$ cat src/rtl/auth_pkg.sv
// Shared constants and FSM state type for the rider authorization link.
// The authorization receiver decodes the same command bytes.
package auth_pkg;

  localparam logic [7:0] CMD_GO   = 8'h67;
  localparam logic [7:0] CMD_STOP = 8'h73;

  typedef enum logic {
    IDLE,
    SHIFT
  } cmd_state_t;

endpackage

$ cat src/rtl/auth_uart_tx.sv
// 8N1 UART transmitter, LSB first; trmt loads tx_data when idle and TX falls on that edge.
// Frame lasts 10*BAUD_DIV clocks; tx_done marks the final clock of the stop bit.
module auth_uart_tx #(
  parameter int BAUD_DIV = 2604
) (
  input  logic       clk,
  input  logic       rst_n,
  input  logic       trmt,
  input  logic [7:0] tx_data,
  output logic       TX,
  output logic       busy,
  output logic       tx_done
);

  localparam int BW = $clog2(BAUD_DIV);

  logic [BW-1:0] baud_cnt;
  logic [3:0]    bit_cnt;
  logic [8:0]    shift;
  logic          baud_end;

  assign baud_end = (baud_cnt == BW'(BAUD_DIV - 1));
  assign tx_done  = busy && baud_end && (bit_cnt == 4'd9);

  // shift holds {stop, data}; the start bit is driven directly on load
  always_ff @(posedge clk) begin
    if (!rst_n) begin
      TX       <= 1'b1;
      busy     <= 1'b0;
      baud_cnt <= '0;
      bit_cnt  <= '0;
      shift    <= '1;
    end else if (trmt && !busy) begin
      TX       <= 1'b0;
      busy     <= 1'b1;
      baud_cnt <= '0;
      bit_cnt  <= '0;
      shift    <= {1'b1, tx_data};
    end else if (busy) begin
      if (baud_end) begin
        baud_cnt <= '0;
        if (bit_cnt == 4'd9) begin
          busy    <= 1'b0;
          bit_cnt <= '0;
          TX      <= 1'b1;
        end else begin
          bit_cnt <= bit_cnt + 4'd1;
          TX      <= shift[0];
          shift   <= {1'b1, shift[8:1]};
        end
      end else begin
        baud_cnt <= baud_cnt + BW'(1);
      end
    end
  end

endmodule

$ cat src/rtl/auth_cmd_tx.sv
// Turns go/stop request pulses into 'g'/'s' UART bytes, stop wins; start bit one clock after the request.
// One pending command per type absorbs requests while busy; AUTH_HEARTBEAT_EN enables periodic 'g' resends.
module auth_cmd_tx
  import auth_pkg::*;
#(
  parameter int BAUD_DIV  = 2604,
  parameter int HB_CYCLES = 25000000
) (
  input  logic clk,
  input  logic rst_n,
  input  logic go_req,
  input  logic stop_req,
  output logic TX,
  output logic busy,
  output logic tx_done,
  output logic linked
);

  if (BAUD_DIV < 4 || BAUD_DIV > 4095 || HB_CYCLES < 2) begin : g_bad_param
    $error("auth_cmd_tx: BAUD_DIV must be 4..4095 and HB_CYCLES at least 2");
  end

  cmd_state_t state, state_nxt;
  logic       pend_g, pend_s, pend_g_nxt, pend_s_nxt;
  logic       load_g, load_s, trmt, cur_go, hb_fire;
  logic [7:0] tx_data;

  auth_uart_tx #(.BAUD_DIV(BAUD_DIV)) u_uart (
    .clk     (clk),
    .rst_n   (rst_n),
    .trmt    (trmt),
    .tx_data (tx_data),
    .TX      (TX),
    .busy    (busy),
    .tx_done (tx_done)
  );

  always_comb begin
    state_nxt = state;
    trmt      = 1'b0;
    tx_data   = CMD_GO;
    load_g    = 1'b0;
    load_s    = 1'b0;
    case (state)
      IDLE: begin
        if (pend_s) begin
          trmt      = 1'b1;
          tx_data   = CMD_STOP;
          load_s    = 1'b1;
          state_nxt = SHIFT;
        end else if (pend_g) begin
          trmt      = 1'b1;
          tx_data   = CMD_GO;
          load_g    = 1'b1;
          state_nxt = SHIFT;
        end
      end
      SHIFT: begin
        if (tx_done) state_nxt = IDLE;
      end
      default: state_nxt = IDLE;
    endcase
  end

  // The flag being loaded clears first so a same-cycle request re-arms it
  always_comb begin
    pend_s_nxt = pend_s & ~load_s;
    pend_g_nxt = pend_g & ~load_g;
    if (stop_req) begin
      pend_s_nxt = 1'b1;
      pend_g_nxt = 1'b0;
    end else if (go_req || hb_fire) begin
      pend_g_nxt = 1'b1;
      pend_s_nxt = 1'b0;
    end
  end

  always_ff @(posedge clk) begin
    if (!rst_n) begin
      state  <= IDLE;
      pend_g <= 1'b0;
      pend_s <= 1'b0;
      cur_go <= 1'b0;
      linked <= 1'b0;
    end else begin
      state  <= state_nxt;
      pend_g <= pend_g_nxt;
      pend_s <= pend_s_nxt;
      if (trmt) cur_go <= load_g;
      if (tx_done) linked <= cur_go;
    end
  end

`ifdef AUTH_HEARTBEAT_EN
  localparam int HBW = $clog2(HB_CYCLES);

  logic [HBW-1:0] hb_cnt;
  logic           hb_run;

  assign hb_run  = linked && (state == IDLE) && !pend_g && !pend_s;
  assign hb_fire = hb_run && (hb_cnt == HBW'(HB_CYCLES - 1));

  always_ff @(posedge clk) begin
    if (!rst_n || !hb_run || hb_fire) begin
      hb_cnt <= '0;
    end else begin
      hb_cnt <= hb_cnt + HBW'(1);
    end
  end
`else
  assign hb_fire = 1'b0;
`endif

endmodule

$ cat config.mk
export PLATFORM = asap7
export DESIGN_NAME = auth_cmd_tx
export DESIGN_NICKNAME = d
export VERILOG_FILES = /design/src/rtl/auth_pkg.sv /design/src/rtl/auth_uart_tx.sv /design/src/rtl/auth_cmd_tx.sv
export SDC_FILE = /design/constraint.sdc
export NUM_CORES = 1
export LEC_CHECK = 0
export ABC_CLOCK_PERIOD_IN_PS = 885
export BUFFER_PORTS_ARGS = -buffer_cell BUFx2_ASAP7_75t_R
export CAP_MARGIN = 30
export CELL_PAD_IN_SITES_DETAIL_PLACEMENT = 0
export CELL_PAD_IN_SITES_GLOBAL_PLACEMENT = 2
export CORE_UTILIZATION = 30
export CORNER = WC
export CTS_BUF_LIST = BUFx8_ASAP7_75t_R
export DETAILED_ROUTE_END_ITERATION = 10
export PLACE_DENSITY = 0.67
export SETUP_SLACK_MARGIN = 5.0
export SYNTH_ARGS = -nofsm -noshare
export SYNTH_HDL_FRONTEND = slang
export SYNTH_HIERARCHICAL = 1
export SYNTH_MINIMUM_KEEP_SIZE = 0
export SYNTH_SLANG_ARGS = --single-unit
$ cat constraint.sdc
# times in ps, capacitances in fF
create_clock -name clk -period 885 [get_ports clk]
set_input_delay 0 -clock clk [delete_from_list [all_inputs] [get_ports clk]]
set_output_delay 0 -clock clk [all_outputs]
set_load 1 [all_outputs]
==> results_dict.tcl, run 1 <==
set metrics [dict create \
    status "finished clean" \
    vias 1659 \
    drt_iter0_markers 34 \
    power.density_mw_per_mm2 2640 \
    p_leak_nw 324 \
    diodes 0 \
    final_nets 205 \
    synthTopCellsByArea "DFFHQNx1 38%, OAI21x1 6.8%, AND3x1 5.9%, OA21x2 5.6%, NOR2x1 4.8%" \
    synth_top_area_share 0.379 \
    holdWs_ps 0.912 \
    setup_slack_ps 387 \
    post_drt_via_cell_ratio 6.24 \
    wl_um 412 \
    dpl.hpwl_um 292 \
    h-tree-depth 2 \
    ys_seq_area_frac 0.379 \
    power_mw 0.0703 \
    top_register "u_uart/baud_cnt" \
    fin_setup_tns_ps 0 \
    crit_path_start "u_uart/busy" \
    ys_seq_elements 31 \
    grt_pass1_vias 1560 \
    period_share 0.562 \
    finalSetupViolCount 0 \
    grt_pass1_wl_um 666 \
    port_buffers 7 \
    initial_core_util 0.312 \
    core_area_sq_um 76.5 \
    die_w_um 10.9 \
    synth_common_cells "31 x DFFHQNx1, 21 x INVx1, 16 x AND3x1" \
    fin_skew_ps 3.14 \
    first_pass_iters 4 \
    hold_class "primary input to flip-flop" \
    clkSlewWorstSetupHoldPaths_ps 21 \
    synth_most_common_cell "DFFHQNx1" \
    track_usage 0.0426 \
    syn_area_per_cell_sq_um 0.125 \
    netlist_area_sq_um 23.9 \
    drive_gt1_frac 0.282 \
    ys.warnings.count 33 \
    antenna_left 0 \
    reg2reg_depth 5 \
    clock_sinks 31 \
    async_flop_share 0 \
    grt_max_degree 26 \
    ys_types 31 \
    fin_crit_ps 498 \
    cts_tree "done" \
    drc 0 \
    cp_max_fo 13 \
    drv_slew 0 \
    hold_viol_final 0 \
    worstHoldStart "rst_n" \
    r2r-start "u_uart/busy" \
    final_core_util 0.348 \
    cp-end-kind "flip-flop" \
    clock-root-buffer "BUFx8" \
    insertion_delay_ps 66 \
    die_h_um 10.9 \
    tightest_slew_ps 158 \
    crit_type "flip-flop to flip-flop" \
    synth_flop_cell "DFFHQNx1" \
    drt-wirelength-per-cell_um 1.55 \
    relSlewSlack 0.507 \
    worstSetupStartpointType "flip-flop" \
    dieArea_sq_um 119 \
    post-place-ws_ps 386 \
    cts_setup_buffers 0 \
    cp.required_ps 933 \
    rsz0062_at_grt "no" \
    drv_cap 0 \
    rows 32 \
    synth_top_cell_by_area "DFFHQNx1" \
    biggestRegsByFlops "u_uart/baud_cnt x12, u_uart/shift x8, u_uart/bit_cnt x4" \
    flow.area_growth_from_synthesis_pct 11.7 \
    whs_path_depth 2 \
    ir_drop_mv 0.643 \
    gp_congestion 0.491 \
    largest_reg_flops 12 \
    cp_data_arrival_time_ps 546 \
    clock_path_buffers 2 \
    gr-total-overflow 0 \
    synth_cells 191 \
    cts_buffers 5 \
    fmax_mhz 2010 \
    pin_count 8 \
]
==> critical path, stage by stage (launching register included) <==
cell and delay, ps:
DFFHQNx1 136, OR5x2 113, OR4x2 94, OR3x1 67, OAI21x1 23, OA211x2 42
==> per-stage QoR <==
stage          std cells  cell area (sq um)
4_1_cts              266               26.6
6_report             266               26.6
3_5_place_dp         254               25.3
2_1_floorplan        195               24.0
3_3_place_gp         254               25.3
5_1_grt              266               26.6
==> cell usage in the layout (no fill, tap or decap) <==
| master | instances |
|---|---|
| AND3x2 | 3 |
| AND3x1 | 16 |
| AND4x1 | 4 |
| OR4x2 | 3 |
| XNOR2x2 | 1 |
| OAI21x1 | 14 |
| TIELOx1 | 2 |
| INVx2 | 3 |
| OR5x2 | 1 |
| NOR2x1 | 13 |
| OR5x1 | 1 |
| OA211x2 | 6 |
| TIEHIx1 | 4 |
| DFFHQNx1 | 31 |
| AND2x2 | 4 |
| BUFx8 | 5 |
| NAND2x1 | 9 |
| BUFx2 | 12 |
| INVx3 | 1 |
| OA21x2 | 13 |
| OA31x2 | 1 |
| OR4x1 | 7 |
| INVx1 | 21 |
| OR2x2 | 2 |
| AOI21x1 | 3 |
| AO21x1 | 7 |
| XNOR2x1 | 1 |
| AND5x1 | 3 |
| AND3x4 | 1 |
| XOR2x2 | 1 |
| OR3x1 | 9 |
==> area by class of cell <==
| class | instances | area [sq um] |
|---|---|---|
| Tie cell | 6 | 0.262 |
| Clock inverter | 3 | 0.175 |
| Tap cell | 64 | 1.87 |
| Clock buffer | 5 | 0.875 |
| Sequential cell | 31 | 9.04 |
| Multi-Input combinational cell | 123 | 12.6 |
| Fill cell | 376 | 49.9 |
| Timing Repair Buffer | 12 | 0.875 |
| Inverter | 22 | 0.991 |
==> what timing repair did <==
action                                 CTS  global route
endpoints found under the hold margin    2             0
gates resized for setup                  0             0
setup endpoints to repair                0             0
hold buffers                             4             0
==> final timing paths <==
path / endpoint / slack (ps)
max: u_uart/baud_cnt[10] / 387
min: u_uart/shift[3] / 0.9
max reg2reg: u_uart/baud_cnt[10] / 387
min reg2reg: u_uart/TX / 111
==> report_power, final <==
part	switching (mW)	leakage, nW	total (mW)	internal, mW
Sequential	0.00132	86.7	0.0354	0.0340
Clock	0.0120	18.6	0.0277	0.0157
Combinational	0.00377	219	0.00719	0.00321
==> cells by family (layout without fill, tap and decap cells) <==
group / Yosys count / after routing / synth area share
AO/OA/AOI/OAI: 44 / 44 / 0.203
flip-flops: 31 / 31 / 0.379
other: 2 / 6 / 0.00367
buffers and inverters: 35 / 42 / 0.0911
AND/OR/NAND/NOR: 76 / 76 / 0.303
XOR/XNOR: 3 / 3 / 0.0208
==> routing by layer <==
layer	wire length, um	share of wire	up-vias	global-route usage
M1	-	-	670	-
M2	185	0.45	926	0.0917
M3	200	0.49	48	0.0863
M4	14	0.034	15	0.0140
M5	11	0.027	0	0.0149
M6	0	0	0	0
M7	0	0	-	0
Power figures use the tool's default switching activity.
==> run 2, diff against run 1 <==
--- a/config.mk
+++ b/config.mk
@@ -5,7 +5,8 @@
 export SDC_FILE = /design/constraint.sdc
 export NUM_CORES = 1
 export LEC_CHECK = 0
-export ABC_CLOCK_PERIOD_IN_PS = 885
+export ABC_AREA = 1
+export ABC_CLOCK_PERIOD_IN_PS = 432
 export BUFFER_PORTS_ARGS = -buffer_cell BUFx2_ASAP7_75t_R
 export CAP_MARGIN = 30
 export CELL_PAD_IN_SITES_DETAIL_PLACEMENT = 0
@@ -14,7 +15,7 @@
 export CORNER = WC
 export CTS_BUF_LIST = BUFx8_ASAP7_75t_R
 export DETAILED_ROUTE_END_ITERATION = 10
-export PLACE_DENSITY = 0.67
+export PLACE_DENSITY = 0.69
 export SETUP_SLACK_MARGIN = 5.0
 export SYNTH_ARGS = -nofsm -noshare
 export SYNTH_HDL_FRONTEND = slang
==> constraint.sdc (replaced) <==
# times in ps, capacitances in fF
create_clock -name clk -period 432 [get_ports clk]
set_input_delay 0 -clock clk [delete_from_list [all_inputs] [get_ports clk]]
set_output_delay 0 -clock clk [all_outputs]
set_load 1 [all_outputs]
==> run 2 against run 1 <==
Net effect: utilization increased by 0.62 points; synthesized area increased by 26%; synthesized cell count increased by 30%; critical endpoint is now u_uart/shift[4]; cell count increased by 30%; worst hold slack improved by 8.3 ps; worst setup slack got worse by 360 ps; non-clock buffer count increased by 12.
==> results_dict.tcl, run 2 <==
set metrics [dict create \
    async_flop_share 0 \
    synth_compound_area_frac 0.177 \
    drc 0 \
    status "finished clean" \
    track_usage 0.0453 \
    cts_setup_buffers 0 \
    cp.required_ps 492 \
    final_cells 347 \
    clkSlewWorstSetupHoldPaths_ps 21 \
    synth_common_cells "37 x INVx1, 31 x DFFHQNx1, 27 x NAND2x1" \
    drv_cap 0 \
    cp_max_fo 10 \
    wl_um 493 \
    fin_crit_ps 402 \
    cp_data_arrival_time_ps 462 \
    multiInputGateArea_sq_um 17.5 \
    synthXorXnorAreaFrac 0.0107 \
    ys_seq_elements 31 \
    synth_comb_area_leader "simple AND/OR/NAND/NOR gates" \
    final_nets 278 \
    pin_count 8 \
    fin_setup_tns_ps 0 \
    ys.warnings.count 33 \
    synth_flop_cell "DFFHQNx1" \
    syn_area_per_cell_sq_um 0.121 \
    crit_path_max_incr_delay_ps 85 \
    layout_commonest_cell "INVx1" \
    drive_gt1_frac 0.251 \
    fill_cells 500 \
    core_area_sq_um 96.6 \
    wl_m3_um 225 \
    grt_pass1_vias 1794 \
    drt_iter0_markers 32 \
    ir_drop_mv 1.32 \
    cts_buffers 5 \
    grt_pass1_wl_um 848 \
    post_drt_via_cell_ratio 5.36 \
    p_leak_nw 391 \
    worstSetupStartpointType "flip-flop" \
    synth_top_area_share 0.300 \
    diodes 0 \
    final_cell_mix "39 x INVx1, 31 x DFFHQNx1, 27 x NAND2x1, 21 x BUFx2" \
    cp_cell_sequence "INVx1 -> OAI21x1 -> INVx1 -> NAND2x2 -> BUFx3 -> NAND2x2 -> INVx8 -> OAI21x1 -> NAND3x1" \
    dp.cells 332 \
    dieArea_sq_um 144 \
    gr-total-overflow 0 \
    hold_class "primary input to flip-flop" \
    port_buffers 7 \
    fin_skew_ps 2.77 \
    rows 36 \
    finalSetupViolCount 0 \
    crit_path_start "pend_g" \
    synth_most_common_cell "INVx1" \
    tightest_slew_ps 179 \
    cp_top_family "buffers and inverters" \
    r2r_end "u_uart/shift[4]" \
    antenna_left 0 \
    rsz0062_at_grt "no" \
    cp-end-kind "flip-flop" \
    flow.area_growth_from_synthesis_pct 13.7 \
    synth_cells 248 \
    seq_area_sq_um 9.04 \
    vias 1859 \
    gp_congestion 0.507 \
    h-tree-depth 2 \
    clock_sinks 31 \
    dpl.hpwl_um 380 \
    ys_seq_area_frac 0.300 \
    ys_types 32 \
    r2r-start "pend_g" \
    largest_reg_flops 12 \
    synth_top_cell_by_area "DFFHQNx1" \
    grt_max_degree 16 \
    first_pass_iters 2 \
    hold_viol_final 0 \
    wl_m2_um 242 \
    synth-simple-area-share 0.394 \
    holdWs_ps 9.17 \
    relSlewSlack 0.441 \
    top_register "u_uart/baud_cnt" \
    drt-wirelength-per-cell_um 1.42 \
    cp.depth 9 \
    drv_slew 0 \
    initial_core_util 0.312 \
    crit_end "u_uart/shift[4]" \
    crit_type "flip-flop to flip-flop" \
    insertion_delay_ps 66 \
    biggestRegsByFlops "u_uart/baud_cnt x12, u_uart/shift x8, u_uart/bit_cnt x4" \
    fmax_mhz 2490 \
    period_share 0.930 \
    clock_path_buffers 2 \
    synthTopCellsByArea "DFFHQNx1 30%, NAND3x1 11%, NAND2x1 7.8%, NOR2x1 5.8%, OAI21x1 5.8%" \
    final_core_util 0.354 \
    critPathSlowestCell "DFFHQNx1" \
    die_h_um 12.0 \
    setup_slack_ps 30.2 \
    r2r_setup_slack_ps 30 \
    synth_fa_ha_area_frac 0 \
    cts_tree "done" \
    clock-root-buffer "BUFx8" \
    reg2reg_depth 9 \
    die_w_um 12.0 \
    wl_m4_um 17 \
    netlist_area_sq_um 30.1 \
    cp_num_buf_inv 4 \
    post-place-ws_ps 30.5 \
    power.density_mw_per_mm2 4660 \
]
## run 2: cell types whose count changed after synthesis, sizes merged, moves of 5 or more
cell,delta
OA21,-5
AOI21,+11
INV,+25
NOR2,+12
NAND2,+21
OR3,-7
OA211,-6
NAND3,+21
OR4,-10
AO21,+6
## run 2: worst min path at each step
stage,cells past startpoint,endpoint,start,slack [ps]
floorplan,1,linked,rst_n,4
global placement,3,pend_g,go_req,43
detailed placement,3,pend_g,go_req,42
CTS,3,linked,rst_n,7
global route,3,linked,rst_n,9
finish,3,linked,rst_n,9
## run 2: tightest hold or removal path, delay by kind of cell
family / cells / cell delay [ps]
simple gates: 1 / 31
buf+inv: 2 / 64
## run 2: power breakdown
part           internal, mW  total [mW]  switching, mW  leakage, nW
sequential           0.0714      0.0731        0.00163         86.6
clock                0.0319      0.0561         0.0242         17.9
combinational        0.0122      0.0303         0.0178          287
## run 2: what timing repair did
item / 4_1_cts / 5_1_grt
setup endpoints to repair: 0 / 0
hold buffers: 7 / 0
gates resized for setup: 0 / 0
endpoints found under the hold margin: 7 / 0
## run 2: per-layer routing
layer / GRT usage / part of all wire
M7: 0 / 0
M6: 0 / 0
M5: 0.0135 / 0.016
M4: 0.0133 / 0.034
M3: 0.0837 / 0.46
M2: 0.111 / 0.49
## run 2: area by class of cell
cell class,count,area share
multi-input cells,159,0.512
flip-flops and latches,31,0.264
inverters,47,0.0690
well taps,72,0.0614
repair buffers,24,0.0558
clock buffers,5,0.0256
tie cells,6,0.00767
clock inverters,3,0.00426
## run 2: cells by family (layout without fill, tap and decap cells)
| kind of cell | after synthesis | in the layout |
|---|---|---|
| DFF | 31 | 31 |
| buffers and inverters | 56 | 79 |
| AOI/OAI and AO/OA | 50 | 50 |
| and+or+nand+nor | 107 | 107 |
| xor gates and xnor gates | 2 | 2 |
| other | 2 | 6 |
## run 2: through the flow
stage               area (sq um)  power [mW]
global route                34.2       0.165
global placement            32.7       0.105
detailed placement          32.7       0.105
CTS                         34.2       0.162
floorplan                   30.3       0.103
finish                      34.2       0.159
